--- src/rtl/run_ctrl_pkg.sv ---
// Shared run-control definitions: controller states and default sizing.
package run_ctrl_pkg;

    typedef enum logic [2:0] {
        S_IDLE,
        S_LOAD,
        S_RUN,
        S_DRAIN,
        S_DONE
    } state_t;

    localparam int unsigned WORD_W         = 3;
    localparam int unsigned ADDR_W         = 4;
    localparam int unsigned PROG_LEN_DEF   = 16;
    localparam int unsigned FIFO_DEPTH_DEF = 8;
    localparam logic [15:0] MAX_CYCLES_DEF = 16'd4095;

endpackage

--- src/rtl/out_fifo.sv ---
// Output FIFO for core results; a push into a full FIFO succeeds
// only when a pop happens in the same cycle.
module out_fifo
    import run_ctrl_pkg::*;
#(
    parameter int unsigned DEPTH = FIFO_DEPTH_DEF,
    parameter int unsigned W     = WORD_W,
    localparam int unsigned AW   = (DEPTH > 1) ? $clog2(DEPTH) : 1,
    localparam int unsigned CW   = AW + 1
) (
    input  logic          clk,
    input  logic          rst_n,
    input  logic          push,
    input  logic          pop,
    input  logic [W-1:0]  din,
    output logic [W-1:0]  dout,
    output logic          full,
    output logic          empty,
    output logic [CW-1:0] count
);

    logic [W-1:0]  mem [DEPTH];
    logic [AW-1:0] wr_ptr;
    logic [AW-1:0] rd_ptr;
    logic          push_ok;
    logic          pop_ok;

    assign empty   = (count == '0);
    assign full    = (count == CW'(DEPTH));
    assign pop_ok  = pop & ~empty;
    assign push_ok = push & (~full | pop_ok);
    assign dout    = empty ? '0 : mem[rd_ptr];

    always_ff @(posedge clk) begin
        if (push_ok) begin
            mem[wr_ptr] <= din;
        end
    end

    always_ff @(posedge clk or negedge rst_n) begin
        if (!rst_n) begin
            wr_ptr <= '0;
            rd_ptr <= '0;
            count  <= '0;
        end else begin
            if (push_ok) begin
                wr_ptr <= wr_ptr + 1'b1;
            end
            if (pop_ok) begin
                rd_ptr <= rd_ptr + 1'b1;
            end
            unique case ({push_ok, pop_ok})
                2'b10:   count <= count + 1'b1;
                2'b01:   count <= count - 1'b1;
                default: count <= count;
            endcase
        end
    end

endmodule

--- src/rtl/run_ctrl.sv ---
// Load-and-run controller: streams a program into pmem, releases the
// core, collects its outputs in a FIFO and drains them after halt.
module run_ctrl
    import run_ctrl_pkg::*;
#(
    parameter int unsigned PROG_LEN   = PROG_LEN_DEF,
    parameter int unsigned FIFO_DEPTH = FIFO_DEPTH_DEF,
    parameter logic [15:0] MAX_CYCLES = MAX_CYCLES_DEF
) (
    input  logic       clk,
    input  logic       rst_n,
    input  logic       start,
    input  logic       prog_valid,
    input  logic [2:0] prog_data,
    output logic       prog_ready,
    output logic       pmem_we,
    output logic [3:0] pmem_addr,
    output logic [2:0] pmem_wdata,
    output logic       core_rst_n,
    input  logic       core_halt,
    input  logic [2:0] core_out,
    input  logic       core_out_valid,
    output logic [2:0] out_data,
    output logic       out_valid,
    input  logic       out_ready,
    output logic       busy,
    output logic       done,
    output logic       overflow,
    output logic       timeout
);

    localparam int unsigned CW = $clog2(FIFO_DEPTH) + 1;

    state_t        state;
    logic [3:0]    lcnt;
    logic [15:0]   wdog;
    logic [15:0]   wd_nxt;
    logic          push;
    logic          pop;
    logic          full;
    logic          empty;
    logic [CW-1:0] fcount;
    logic          last_word;
    logic          halt_ev;
    logic          wd_ev;

    assign prog_ready = (state == S_LOAD);
    assign pmem_we    = prog_valid & prog_ready;
    assign pmem_addr  = lcnt;
    assign pmem_wdata = prog_data;

    assign busy = (state == S_LOAD) | (state == S_RUN) | (state == S_DRAIN);
    assign done = (state == S_DONE);

    assign out_valid = ~empty;
    assign pop       = out_valid & out_ready;
    assign push      = core_out_valid & (state == S_RUN);

    assign last_word = (lcnt == 4'(PROG_LEN - 1));
    assign wd_nxt    = (wdog == 16'hFFFF) ? wdog : wdog + 16'd1;
    // Halt only counts once the core is actually out of reset.
    assign halt_ev   = core_halt & core_rst_n;
    assign wd_ev     = (wd_nxt >= MAX_CYCLES);

    out_fifo #(
        .DEPTH(FIFO_DEPTH),
        .W    (WORD_W)
    ) u_fifo (
        .clk  (clk),
        .rst_n(rst_n),
        .push (push),
        .pop  (pop),
        .din  (core_out),
        .dout (out_data),
        .full (full),
        .empty(empty),
        .count(fcount)
    );

    always_ff @(posedge clk or negedge rst_n) begin
        if (!rst_n) begin
            state      <= S_IDLE;
            lcnt       <= '0;
            wdog       <= '0;
            core_rst_n <= 1'b0;
            overflow   <= 1'b0;
            timeout    <= 1'b0;
        end else begin
            core_rst_n <= 1'b0;
            if (push & full & ~pop) begin
                overflow <= 1'b1;
            end
            unique case (state)
                S_IDLE, S_DONE: begin
                    if (start) begin
                        state    <= S_LOAD;
                        lcnt     <= '0;
                        wdog     <= '0;
                        overflow <= 1'b0;
                        timeout  <= 1'b0;
                    end
                end
                S_LOAD: begin
                    if (pmem_we) begin
                        if (last_word) begin
                            state <= S_RUN;
                        end else begin
                            lcnt <= lcnt + 4'd1;
                        end
                    end
                end
                S_RUN: begin
                    wdog <= wd_nxt;
                    if (halt_ev) begin
                        state <= S_DRAIN;
                    end else if (wd_ev) begin
                        state   <= S_DRAIN;
                        timeout <= 1'b1;
                    end else begin
                        core_rst_n <= 1'b1;
                    end
                end
                S_DRAIN: begin
                    if (fcount == '0 && !push) begin
                        state <= S_DONE;
                    end
                end
                default: state <= S_IDLE;
            endcase
        end
    end

endmodule

--- config.mk ---
export PLATFORM = ihp-sg13g2
export DESIGN_NAME = run_ctrl
export DESIGN_NICKNAME = d
export VERILOG_FILES = /design/src/rtl/run_ctrl_pkg.sv /design/src/rtl/out_fifo.sv /design/src/rtl/run_ctrl.sv
export SDC_FILE = /design/constraint.sdc
export NUM_CORES = 1
export LEC_CHECK = 0
export BUFFER_PORTS_ARGS = -buffer_cell sg13g2_buf_4
export CAP_MARGIN = 5
export CORE_ASPECT_RATIO = 1.4
export CORE_UTILIZATION = 40
export CTS_CLUSTER_SIZE = 4
export DETAILED_ROUTE_END_ITERATION = 12
export GPL_TIMING_DRIVEN = 0
export PLACE_DENSITY = 0.61
export SLEW_MARGIN = 20
export SYNTH_ARGS = -nofsm -noshare
export SYNTH_HDL_FRONTEND = slang
export SYNTH_SLANG_ARGS = --single-unit
--- constraint.sdc ---
create_clock -name clk -period 3.3 [get_ports clk]
set_input_delay 0.33 -clock clk [delete_from_list [all_inputs] [get_ports clk]]
set_output_delay 0.33 -clock clk [all_outputs]
set_load 0.05 [all_outputs]
==> out/results.txt, run 1 <==
In the final design database the tool counted 371 nets. The synthesized area was 5480 sq um; the depth of the CTS H-tree was 4. The logs give 2.97 ns for the worst path required time and 0 for the post-detailed-route count of antenna-violating nets.

At the later pin of the worst-skew pair, clock insertion delay measures 0.33 ns. The run gives 17 as the number of clock buffers inserted by TritonCTS. The initial utilization of the core area, before any placement, comes to 40.9%. The worst-case IR drop observed on VDD is 0.00203 V. The clock edge transition at the registers on the reported setup and hold paths came out at 0.03 ns. The mean number of vias per cell was 6.29. The tools report the number of setup violations in the final report as 0. The number of max-fanout violations in the final report was 1; the count of final max-slew check failures was 0.

Relative to the synthesized area, the layout overhead comes to 18.9%. The final critical-path required period works out to 1.87 ns. The tools report the number of remaining DRC errors as 0. Clock skew on the completed layout was measured at 0.00138 ns. The number of buffers inserted by hold repair at cts was 0; the clock group share of total power was 26.8%.

Of the synthesized area, sequential elements account for 53.7%. Number of post-CTS setup repair buffers: 0. The last weighted congestion value of the routability-driven placer is 0.469, and the hold violation count in the final report is 0. No sink is reached through more buffers than the 2 on the longest clock path. The number of global-route vias before repair was 2,326; the static leakage was 466 nW. The tree is rooted in a sg13g2_buf_4. TritonCTS built the clock tree. The ratio of final minimum period to clock period works out to 56.6%. The tree built by TritonCTS fans out to 60 sinks. Counting cells, the worst reg-to-reg path comes to 5.

During tapcell insertion the tool placed 0 well taps. Fraction of synthesized cell area taken by the top area cell type: 53.7%. Of the total power, the share spent switching nets is 23.2%.

Entering global routing, the biggest net connects 17 pins. The run gives 2,264 as the total via count in the routed design. The worst hold path belongs to the class primary input to flip-flop. For the post-cts gate resize count, the log shows 0. Internal power: 0.00164 W.

The initial antenna violation count was 0; the slew at the pin closest to its max-slew limit was 0.351 ns. The logs give 1 for the number of warnings issued by yosys and 1.54 ns for the data arrival time at the worst-slack endpoint. The tools report the maximum frequency from static timing analysis as 535 MHz. Total power for the finished layout comes to 0.00213 W.

Setup repair after global routing left no endpoint under its margin. For this block, the initial DRC count from the detailed router was 90. The number of buffers added on ports works out to 26. The largest area contributor in the netlist was sg13g2_dfrbpq_1. For this run, the total global-route usage over all layers was measured as 6.16%. The area of the core was 13,400 sq um; the depth of the worst hold-timing path was 2. The checks that failed: fanout limit. The total die area was 23,200 sq um. The tools report the standard-cell row count as 36. The proportion of power drawn by flip-flops and latches was 51.3%. The worst setup path category is flip-flop to output port. The final sum of negative setup slack was 0 ns; the aggregate routed wire length was 9760 um.

In the detailed route, the total length drawn on Metal3 is 3610 um. After detailed routing, the average wire length per cell comes to 27.1 um. Before antenna repair, the detailed router went through 4 iterations.

0 antenna diodes ended up in the layout. Once layout is complete, the cells apart from fillers number 360. After synthesis, the cell types taking the most area are sg13g2_dfrbpq_1 (54%), sg13g2_mux2_1 (9.3%), sg13g2_mux4_1 (4.2%). The sum of net half-perimeters after detailed placement came out at 7540 um. In this run, the combinational gates consume 21.9% of the power. Measured against its own limit, the worst slew margin works out to 86.0%.

The tools report the category of the worst setup path capture point as an output port. For this design the top-level I/O count stands at 31. In this run, placement finished with an instance count of 339.

Summed over all layers, the global routing overflow is 0. Across the run, the number of max-cap violations was 0. The analysis attributes to net switching a power of 0.000495 W. The average size of a mapped cell works out to 19.6 sq um. The cell count after synthesis came out at 279. The post-route netlist has 16.1% of its cells at a drive strength greater than 1. The die boundary width works out to 134 um.

The tools report the startpoint class of the critical path as a flip-flop. For this design the ratio of total power to cell area is 327 nW/um^2. The first global-routing pass estimated 15,500 um of wire. The flow ran to the end, but the final reports show violations. Counting distinct cell types in the post-synthesis netlist gives 34. For this block, wires on Metal2 add up to 5820 um. Measured along the y axis, the die boundary spans 173 um.

Flip-flop and latch count after synthesis: 60. Along the worst path, the maximum fanout reaches 8. After detailed routing, the Metal4 layer carries 331 um of wire.
-- sequential cells by signal, summed over array words and instances, names as in the netlist --
| signal | count |
|---|---|
| wdog | 16 |
| u_fifo.mem | 24 |
| state | 3 |
| pmem_addr | 4 |
| u_fifo.count | 4 |
| timeout | 1 |
| u_fifo.wr_ptr | 3 |
| u_fifo.rd_ptr | 3 |
| core_rst_n | 1 |
| overflow | 1 |
-- worst paths after layout --
kind | start | endpoint | slack, ns
setup / recovery | u_fifo.rd_ptr[0] | out_data[0] | 1.43
hold / removal | start | wdog[4] | 0.21
setup reg to reg | state[2] | u_fifo.mem[4][1] | 1.83
hold reg to reg | timeout | timeout | 0.29
max in group asynchronous | rst_n | u_fifo.count[2] | 2.65
min in group asynchronous | rst_n | wdog[0] | 0.49
-- per-stage QoR --
step           setup WS [ns]  hold WS, ns  instance area [sq um]  utilization [%]
5_1_grt                 1.30        0.203                   6520             48.7
3_3_place_gp            1.83        0.279                   6020             45.0
4_1_cts                 1.41        0.208                   6520             48.7
6_report                1.43        0.208                   6520             48.7
3_5_place_dp            1.78        0.285                   6100             45.6
2_1_floorplan           1.88        0.264                   5640                -
-- worst max-delay path: stages, from the launching register on --
cell and delay [ns]:
sg13g2_dfrbpq_1 0.17, sg13g2_buf_1 0.12, sg13g2_buf_1 0.32, sg13g2_mux4_1 0.34, sg13g2_nand2b_1 0.05, sg13g2_a21oi_1 0.08, sg13g2_buf_4 0.14
-- power by group through the flow --
stage | clock, W | sequential [W] | combinational (W)
2_1_floorplan | 0 | 0.00112 | 0.000307
3_3_place_gp | 0 | 0.00110 | 0.000446
3_5_place_dp | 0 | 0.00110 | 0.000472
4_1_cts | 0.000587 | 0.00109 | 0.000471
5_1_grt | 0.000622 | 0.00110 | 0.000500
6_report | 0.000572 | 0.00109 | 0.000467
-- Yosys cell counts --
cell type and instances:
sg13g2_a21oi_1 23, sg13g2_a221oi_1 8, sg13g2_a22oi_1 2, sg13g2_and2_1 14
sg13g2_and3_1 1, sg13g2_and4_1 4, sg13g2_and4_2 1, sg13g2_buf_1 8
sg13g2_buf_2 1, sg13g2_buf_4 1, sg13g2_buf_8 1, sg13g2_dfrbpq_1 60
sg13g2_inv_1 15, sg13g2_mux2_1 28, sg13g2_mux4_1 6, sg13g2_nand2_1 19
sg13g2_nand2b_1 6, sg13g2_nand2b_2 1, sg13g2_nand3_1 13, sg13g2_nand3b_1 1
sg13g2_nand4_1 7, sg13g2_nor2_1 13, sg13g2_nor2_2 1, sg13g2_nor2b_1 5
sg13g2_nor2b_2 2, sg13g2_nor3_1 8, sg13g2_nor3_2 5, sg13g2_nor4_1 3
sg13g2_nor4_2 2, sg13g2_o21ai_1 8, sg13g2_or2_1 1, sg13g2_tiehi 1
sg13g2_xnor2_1 5, sg13g2_xor2_1 5
-- metal layers --
metal	GRT usage, %	vias to the layer above	part of all wire (%)
Metal5	0	-	0
Metal4	0.314	0	3.4
Metal3	8.28	38	37
Metal2	17.0	1029	60
Metal1	-	1197	-
-- cells by family (layout without fill, tap and decap cells) --
family,count (synthesis),after routing,share of synthesized area [%]
compound gates,41,41,7.65
xor+xnor,10,10,2.65
buf+inv,26,84,3.41
flops,60,60,53.7
mux,34,34,13.4
other cells,1,24,0.132
simple gates,107,107,19.0
-- cells in the final DEF (no fill, tap or decap), drive strengths merged, types with 8 or more instances in the layout --
master	instances
o21ai	8
a221oi	8
inv	19
tiehi	24
dfrbpq	60
nand2	19
mux2	28
nor3	13
a21oi	23
and2	14
nand3	13
nor2	14
buf	65
-- layout make-up --
cell class | count | area (sq um)
Multi-Input combinational cell | 192 | 2340
Clock buffer | 17 | 392
Clock inverter | 4 | 21.8
Sequential cell | 60 | 2940
Timing Repair Buffer | 37 | 457
Inverter | 15 | 81.6
Fill cell | 767 | 6870
Tie cell | 24 | 174
Buffer | 11 | 105
No activity file was read; power rests on OpenSTA's default activity.
==> run 2, diff against run 1 <==
- ABC_AREA: default -> 1
- PLACE_DENSITY: 0.61 -> 0.63
- clock period: 3.3 -> 1.5 ns (I/O delays scaled with it)
==> out/results.txt, run 2 <==
The number of global-route vias before repair came out at 2,878. The proportion of power drawn by flip-flops and latches is 48.7%. The maximum clock insertion buffer count was 2; the layout overhead on the synthesized area was 33.8%. The initial utilization of the core area, before any placement, comes to 41.5%. Pre-CTS setup slack: -0.886 ns. Clock-pin slew was measured on the worst setup and hold paths at 0.03 ns.

Dividing the detail-routed via count by the number of cells gives 5.63. The die boundary width came out at 135 um. In the final layout, the share of cells above drive strength 1 is 18.4%. The run gives 20 as the number of setup violations in the final report.

At the later pin of the worst-skew pair, clock insertion delay measures 0.34 ns. Among all flip-flop cells after synthesis, the most frequent one is sg13g2_dfrbpq_1. For the maximum frequency from static timing analysis, the log shows 475 MHz.

The area of the core was 13,600 sq um; the fraction of synthesized cell area taken by the top area cell type was 52.1%. The worst pin sits at a relative slew slack of 88.1%. Internal power comes to 0.00456 W. Broken down by cell family, the worst path's largest delay share belongs to simple AND/OR/NAND/NOR gates. The number of buffers added on ports is 27. Clock tree synthesis selected as its root buffer the cell sg13g2_buf_4. The synthesized design spends more area on one cell type than any other, namely sg13g2_dfrbpq_1. The slowest stage of the critical path is the sg13g2_dfrbpq_2 cell. At the end of routability-driven placement, the weighted congestion stood at 0.462.

Global routing finished with a remaining overflow of 0. The HPWL after detailed placement is 7370 um. The largest single stage delay on the critical path is 0.19 ns. From bottom edge to top edge, the die measures 176 um. Average size of a mapped cell: 14.9 sq um. The violation count after the first detailed-routing iteration came out at 235. The final reports fail on fanout limit, setup timing. The logs give 526 for the final standard cell count with taps included and fillers excluded and 378 for the instance count of the mapped netlist. At the pin with the least slew margin, the transition time is 0.299 ns.

The run gives 0 as the initial antenna violation count. The number of clock sinks was 60; the number of warnings issued by yosys was 1. The min-delay analysis places its worst path in the category primary input to flip-flop. VDD sags by at most 0.0154 V.

Post-detailed-route wirelength per cell: 22.1 um. Data on the critical path arrives at its endpoint at 2.33 ns. The worst setup path is of the flip-flop to flip-flop kind. The number of inserted filler cells in the final layout is 743. The analysis attributes to net switching a power of 0.00194 W. The static leakage was 426 nW; the setup slack after layout was -0.604 ns. The area occupied by registers was 2950 sq um; the power density of the placed cells was 861 nW/um^2. The signal on the critical path passes through nand2_2 > nor3_2 > nand4_1 > buf_2 > nor3_2 > nand4_1 > buf_4 > nor3_2 > nand3_1 > buf_4 > buf_4 > o21ai_1 > nand2_1 > nor2_2 > nand2_2 > nand3_1 > nand2_2 > nand2_2 > nand2_1. The final antenna diode count is 0. For this run, design rule violations remaining after detail routing come to 0.

The first global-routing pass estimated 18,200 um of wire. The number of flip-flops in the largest register is 24, and the clock group share of total power is 21.2%. The most used cell along the critical path is sg13g2_nand2_2. Entering global routing, the biggest net connects 17 pins. The tools report the hold violation count in the final report as 0. For the final net count, the log shows 526.

The logic gate share of total power is 30.1%. In the final layout, the multi-input gates occupy 2390 sq um. The max-cap violation count was 0.

The commonest cells after synthesis are sg13g2_nand2_1 (66), sg13g2_dfrbpq_1 (60), sg13g2_o21ai_1 (56). The worst path uses 140% of the clock period. The most common cell after layout, fill and taps aside is sg13g2_buf_1. Total via count in the routed design: 2,961. TritonCTS built the clock tree. The largest registers in the layout are u_fifo.mem (24), wdog (16). Together, buffers and inverters on the worst path number 4. Count of final max-slew check failures: 0. The logs give 52.1% for the register area share after synthesis and 27 for the count of unique library cells instantiated by Yosys. The tools report the category of the worst setup path capture point as a flip-flop. The worst setup path is launched from a flip-flop. In this run, CTS created clock tree buffers numbering 17. The register with the most flip-flops in the final layout is u_fifo.mem.

The floorplan has 36 rows. The logs give 4 for the depth of the CTS H-tree and 23,800 sq um for the total die area. The number of well taps came out at 0. Yosys instantiated no cell more often than sg13g2_nand2_1. STA puts the critical path data required time at 1.72 ns.

Wires add up to 11,600 um. The first-pass iteration count of the detailed router came out at 4. In this run, placement finished with an instance count of 439.

Yosys attributes the largest share of cell area to sg13g2_dfrbpq_1 (52%), sg13g2_o21ai_1 (9.0%), sg13g2_nand2_1 (8.5%). The share of total power consumed by net switching was 29.9%; the total routing resource utilization after global routing was 6.97%. The run finished, with violations left. The total power after layout is 0.00650 W, and the number of max-fanout violations in the final report is 1.

The finished cells cover 7550 sq um. In the layout the commonest cells are sg13g2_buf_1 (67), sg13g2_nand2_1 (57), sg13g2_o21ai_1 (56), sg13g2_dfrbpq_1 (56), sg13g2_inv_1 (51). Pin placement for this block handled 31 I/O pins. The synthesized design contains 60 register bits. Synthesized area: 5640 sq um.

The largest fanout on the critical path works out to 6. Post-placement cell area: 6290 sq um. Setup repair after global routing could not meet its margin everywhere. The count of nets left with antenna violations once routing finished came out at 0. Counting I/O delays and the setup requirement, the final critical path takes 2.10 ns. The worst-case clock skew was 0.00478 ns.
==> run 2: logic make-up after synthesis <==
group | count (synthesis) | synth area share (%)
buf+inv | 62 | 6.78
simple gates | 155 | 23.0
compound gates | 86 | 14.4
other cells | 1 | 0.129
xor+xnor | 14 | 3.60
flops | 60 | 52.1
==> run 2: final timing paths <==
kind	startpoint	depth (start not counted)	endpoint	slack (ns)
worst max-delay path	wdog[0]	19	state[0]	-0.60
worst min-delay path	out_ready	4	u_fifo.rd_ptr[0]	0.08
worst max register to register	wdog[0]	19	state[0]	-0.60
worst min register to register	u_fifo.mem[0][2]	2	u_fifo.mem[0][2]	0.29
max in group asynchronous	rst_n	4	u_fifo.rd_ptr[0]	0.80
min in group asynchronous	rst_n	2	wdog[8]	0.13
==> run 2: layer usage <==
layer / GRT usage (%) / up-vias / routed length [um]
Metal3: 9.31 / 102 / 4240
Metal2: 19.2 / 1315 / 6660
Metal5: 0 / - / 0
Metal4: 0.383 / 0 / 712
Metal1: - / 1544 / -
==> run 2: power by group through the flow <==
| stage | registers, W | clock network (W) | logic, W |
|---|---|---|---|
| 6_report | 0.00316 | 0.00138 | 0.00196 |
| 4_1_cts | 0.00315 | 0.00140 | 0.00188 |
| 2_1_floorplan | 0.00320 | 0 | 0.00119 |
| 3_3_place_gp | 0.00316 | 0 | 0.00175 |
| 5_1_grt | 0.00322 | 0.00147 | 0.00216 |
| 3_5_place_dp | 0.00316 | 0 | 0.00180 |
==> run 2: layout make-up <==
cell class	instances	share of cell area, %
Buffer	10	1.30
Inverter	52	3.92
Clock inverter	4	0.288
Timing Repair Buffer	93	15.2
Clock buffer	28	6.25
Multi-Input combinational cell	255	31.7
Tie cell	24	2.31
Sequential cell	60	39.0
==> run 2: stage by stage <==
| stage | hold WS, ns | TNS (ns) | utilization, % |
|---|---|---|---|
| final | 0.0837 | -7.00 | 55.6 |
| after global routing | 0.0864 | -12.95 | 55.6 |
| after CTS | 0.0811 | -5.96 | 54.6 |
| after detailed placement | 0.279 | -11.32 | 46.3 |
| after global placement | 0.275 | -9.04 | 45.7 |
| after floorplan | 0.247 | -2.77 | - |
==> run 2: worst min-delay path: cells and delay by family <==
family | cells | cell delay (ns)
buffers and inverters | 2 | 0.11
and+or+nand+nor | 1 | 0.07
xor gates and xnor gates | 1 | 0.05
==> run 2: repair_timing <==
action / 4_1_cts / 5_1_grt
pin swaps: 17 / 19
hold buffers: 0 / 0
resized for setup: 24 / 24
setup endpoints to repair: 37 / 51
gates cloned: 0 / 0
setup buffers: 61 / 11
==> run 3, diff against run 2 <==
- ABC_AREA: 1 -> default
- SKIP_CTS_REPAIR_TIMING: default -> 1
- SKIP_LAST_GASP: default -> 1
==> out/results.txt, run 3 (same netlist as run 1, synthesis figures left out) <==
The count of buffers added on input and output ports is 26. After floorplanning, the core was sized to cover 13,400 sq um. The final critical-path required period came out at 1.40 ns.

The initial antenna violation count came out at 0. The run gives 4 as the first-pass iteration count of the detailed router. The H-tree was split into 4 levels. The largest fanout on the critical path is 8, and the number of max-fanout violations in the final report is 1. For the number of well taps, the log shows 0. The detailed router finished its first iteration with 169 violations. Ratio of final minimum period to clock period: 93.3%.

The power density of the placed cells was 715 nW/um^2. The logs give 1.25 ns for the data arrival time at the worst-slack endpoint and 17 for the number of clock buffers inserted by TritonCTS. The wire length of the first global-routing pass is 14,900 um, and the pin count of the biggest net entering global routing is 17. The worst-case clock skew is 0.00305 ns. The number of flip-flops in the largest register was 24; the mean number of vias per cell was 6.37. Setup violations remaining at the end of the flow were counted as 0. The worst slew margin relative to its limit was 87.2%; the starting utilization of the core area was 40.9%. The number of inserted filler cells in the final layout is 767. For the sum of net half-perimeters after detailed placement, the log shows 7230 um. The total die area is 23,200 sq um. STA classifies the critical path endpoint as an output port. The routed layout has 2,337 vias. The hold violation count in the final report is 0, and the multi-input gate area in the final layout is 2350 sq um.

Compared with the post-synthesis result, the final layout area differs by 20.5%. For this run, the total global-route usage over all layers was measured as 5.91%. In this run the vertical extent of the chip is 173 um. The post-placement cell area was 6100 sq um; the number of global-route vias before repair was 2,275. For the standard-cell row count, the log shows 36.

The routed design uses 453 um of Metal4 wire. TritonCTS built the clock tree. The maximum clock insertion buffer count came out at 2.

In the post-route analysis, the smallest setup slack over all paths is 0.100 ns. In the final design database the tool counted 378 nets. The final reports fail on fanout limit.

For the aggregate routed wire length, the log shows 9500 um. Ranked by flip-flop count, first place goes to u_fifo.mem. The worst setup path is launched from a flip-flop. The final antenna diode count is 0, and the clock latency reported for the late side of the worst-skew pair is 0.33 ns. The clock edge transition at the registers on the reported setup and hold paths was 0.03 ns. The area occupied by registers was 2940 sq um.

The tools report the worst path required time as 1.35 ns. The worst setup path category was flip-flop to output port. The tool flagged a number of max-cap violations equal to 0.

The Metal3 routed wirelength was 3700 um. Post-route cell area: 6600 sq um. The cell chosen for the clock root was sg13g2_buf_4.

Setup repair after global routing could not meet its margin everywhere. The detailed router put a total of 5350 um of wire on Metal2. The tools report the last weighted congestion value of the routability-driven placer as 0.471.

The pre-CTS setup slack is 0.0221 ns, and the count of pins on the block boundary is 31. The number of clock sinks was 60; the count of final max-slew check failures was 0. The die is 134 um wide. The post-detailed-route wirelength per cell works out to 25.9 um. In the final layout, the registers with the most flip-flops are u_fifo.mem (24), wdog (16). Type of the worst min-delay path: primary input to flip-flop. For the pin with the worst max-slew slack, the measured transition is 0.321 ns.

In the layout the commonest cells are sg13g2_dfrbpq_1 (60), sg13g2_buf_4 (29), sg13g2_mux2_1 (28). The analysis attributes to cell leakage a power of 464 nW. The post-detailed-route count of antenna-violating nets is 0, and the total congestion overflow is 0. After detailed routing, the number of remaining DRC violations is 0. Cells with a size suffix above 1 make up 17.7% of the layout.

The worst-case IR drop observed on VDD is 0.00570 V. The most common cell after layout, fill and taps aside is sg13g2_dfrbpq_1. The flow ran to the end, but the final reports show violations.

For the maximum frequency from static timing analysis, the log shows 714 MHz.
-- run 3: cell count changes in the layout (fill, tap and decap cells not counted), sizes merged, moves of 9 or more --
cell    previous run  this run
buf              131        72
nand2             69        19
o21ai             56         8
inv               56        19
mux2               0        28
and2               1        14
nand3             24        13
nor2              24        14
nand2b            16         7
xnor2             14         5
-- run 3: final timing paths --
kind                            slack (ns)  cells after the start               end              from
worst max-delay path                  0.10                      5       out_data[0]  u_fifo.rd_ptr[0]
worst min-delay path                  0.04                      2           wdog[4]             start
worst max register to register        0.11                      5  u_fifo.mem[5][1]          state[2]
worst min register to register        0.29                      2          overflow          overflow
max in group asynchronous             0.83                      4           wdog[0]             rst_n
min in group asynchronous             0.16                      2           wdog[9]             rst_n
-- run 3: per-layer routing --
layer | GRT usage [%] | vias up | share of wire (%)
Metal5 | 0 | - | 0
Metal4 | 0.0196 | 0 | 4.8
Metal1 | - | 1204 | -
Metal3 | 8.52 | 68 | 39
Metal2 | 15.9 | 1065 | 56
-- run 3: final cells by class --
cell class / instances / area share (%)
tie cells: 24 / 2.64
inverters: 15 / 1.26
flip-flops and latches: 60 / 44.5
clock inverters: 4 / 0.330
clock buffers: 17 / 5.94
multi-input cells: 192 / 35.6
plain buffers: 10 / 1.48
repair buffers: 45 / 8.25
-- run 3: where the power goes --
group          switching, W  internal (W)  total (W)
Combinational      0.000550      0.000491    0.00104
Sequential        0.0000816       0.00234    0.00242
Clock              0.000450      0.000809    0.00126
-- run 3: worst max-delay path, cell delays in order, from the launching register on --
cell             delay (ns)
sg13g2_dfrbpq_1        0.26
sg13g2_buf_8           0.14
sg13g2_mux4_1          0.25
sg13g2_nand2b_1        0.06
sg13g2_a21oi_1         0.08
sg13g2_buf_4           0.14
-- run 3: stage by stage --
stage / hold WS (ns) / setup TNS [ns] / power, W / cells / utilization, %
5_1_grt: 0.0231 / -0.0272 / 0.00491 / 367 / 49.3
3_5_place_dp: 0.279 / 0 / 0.00345 / 339 / 45.6
2_1_floorplan: 0.247 / 0 / 0.00313 / 302 / -
4_1_cts: 0.0258 / -0.906 / 0.00472 / 360 / 48.7
6_report: 0.0357 / 0 / 0.00472 / 367 / 49.3
3_3_place_gp: 0.277 / 0 / 0.00339 / 328 / 45.0
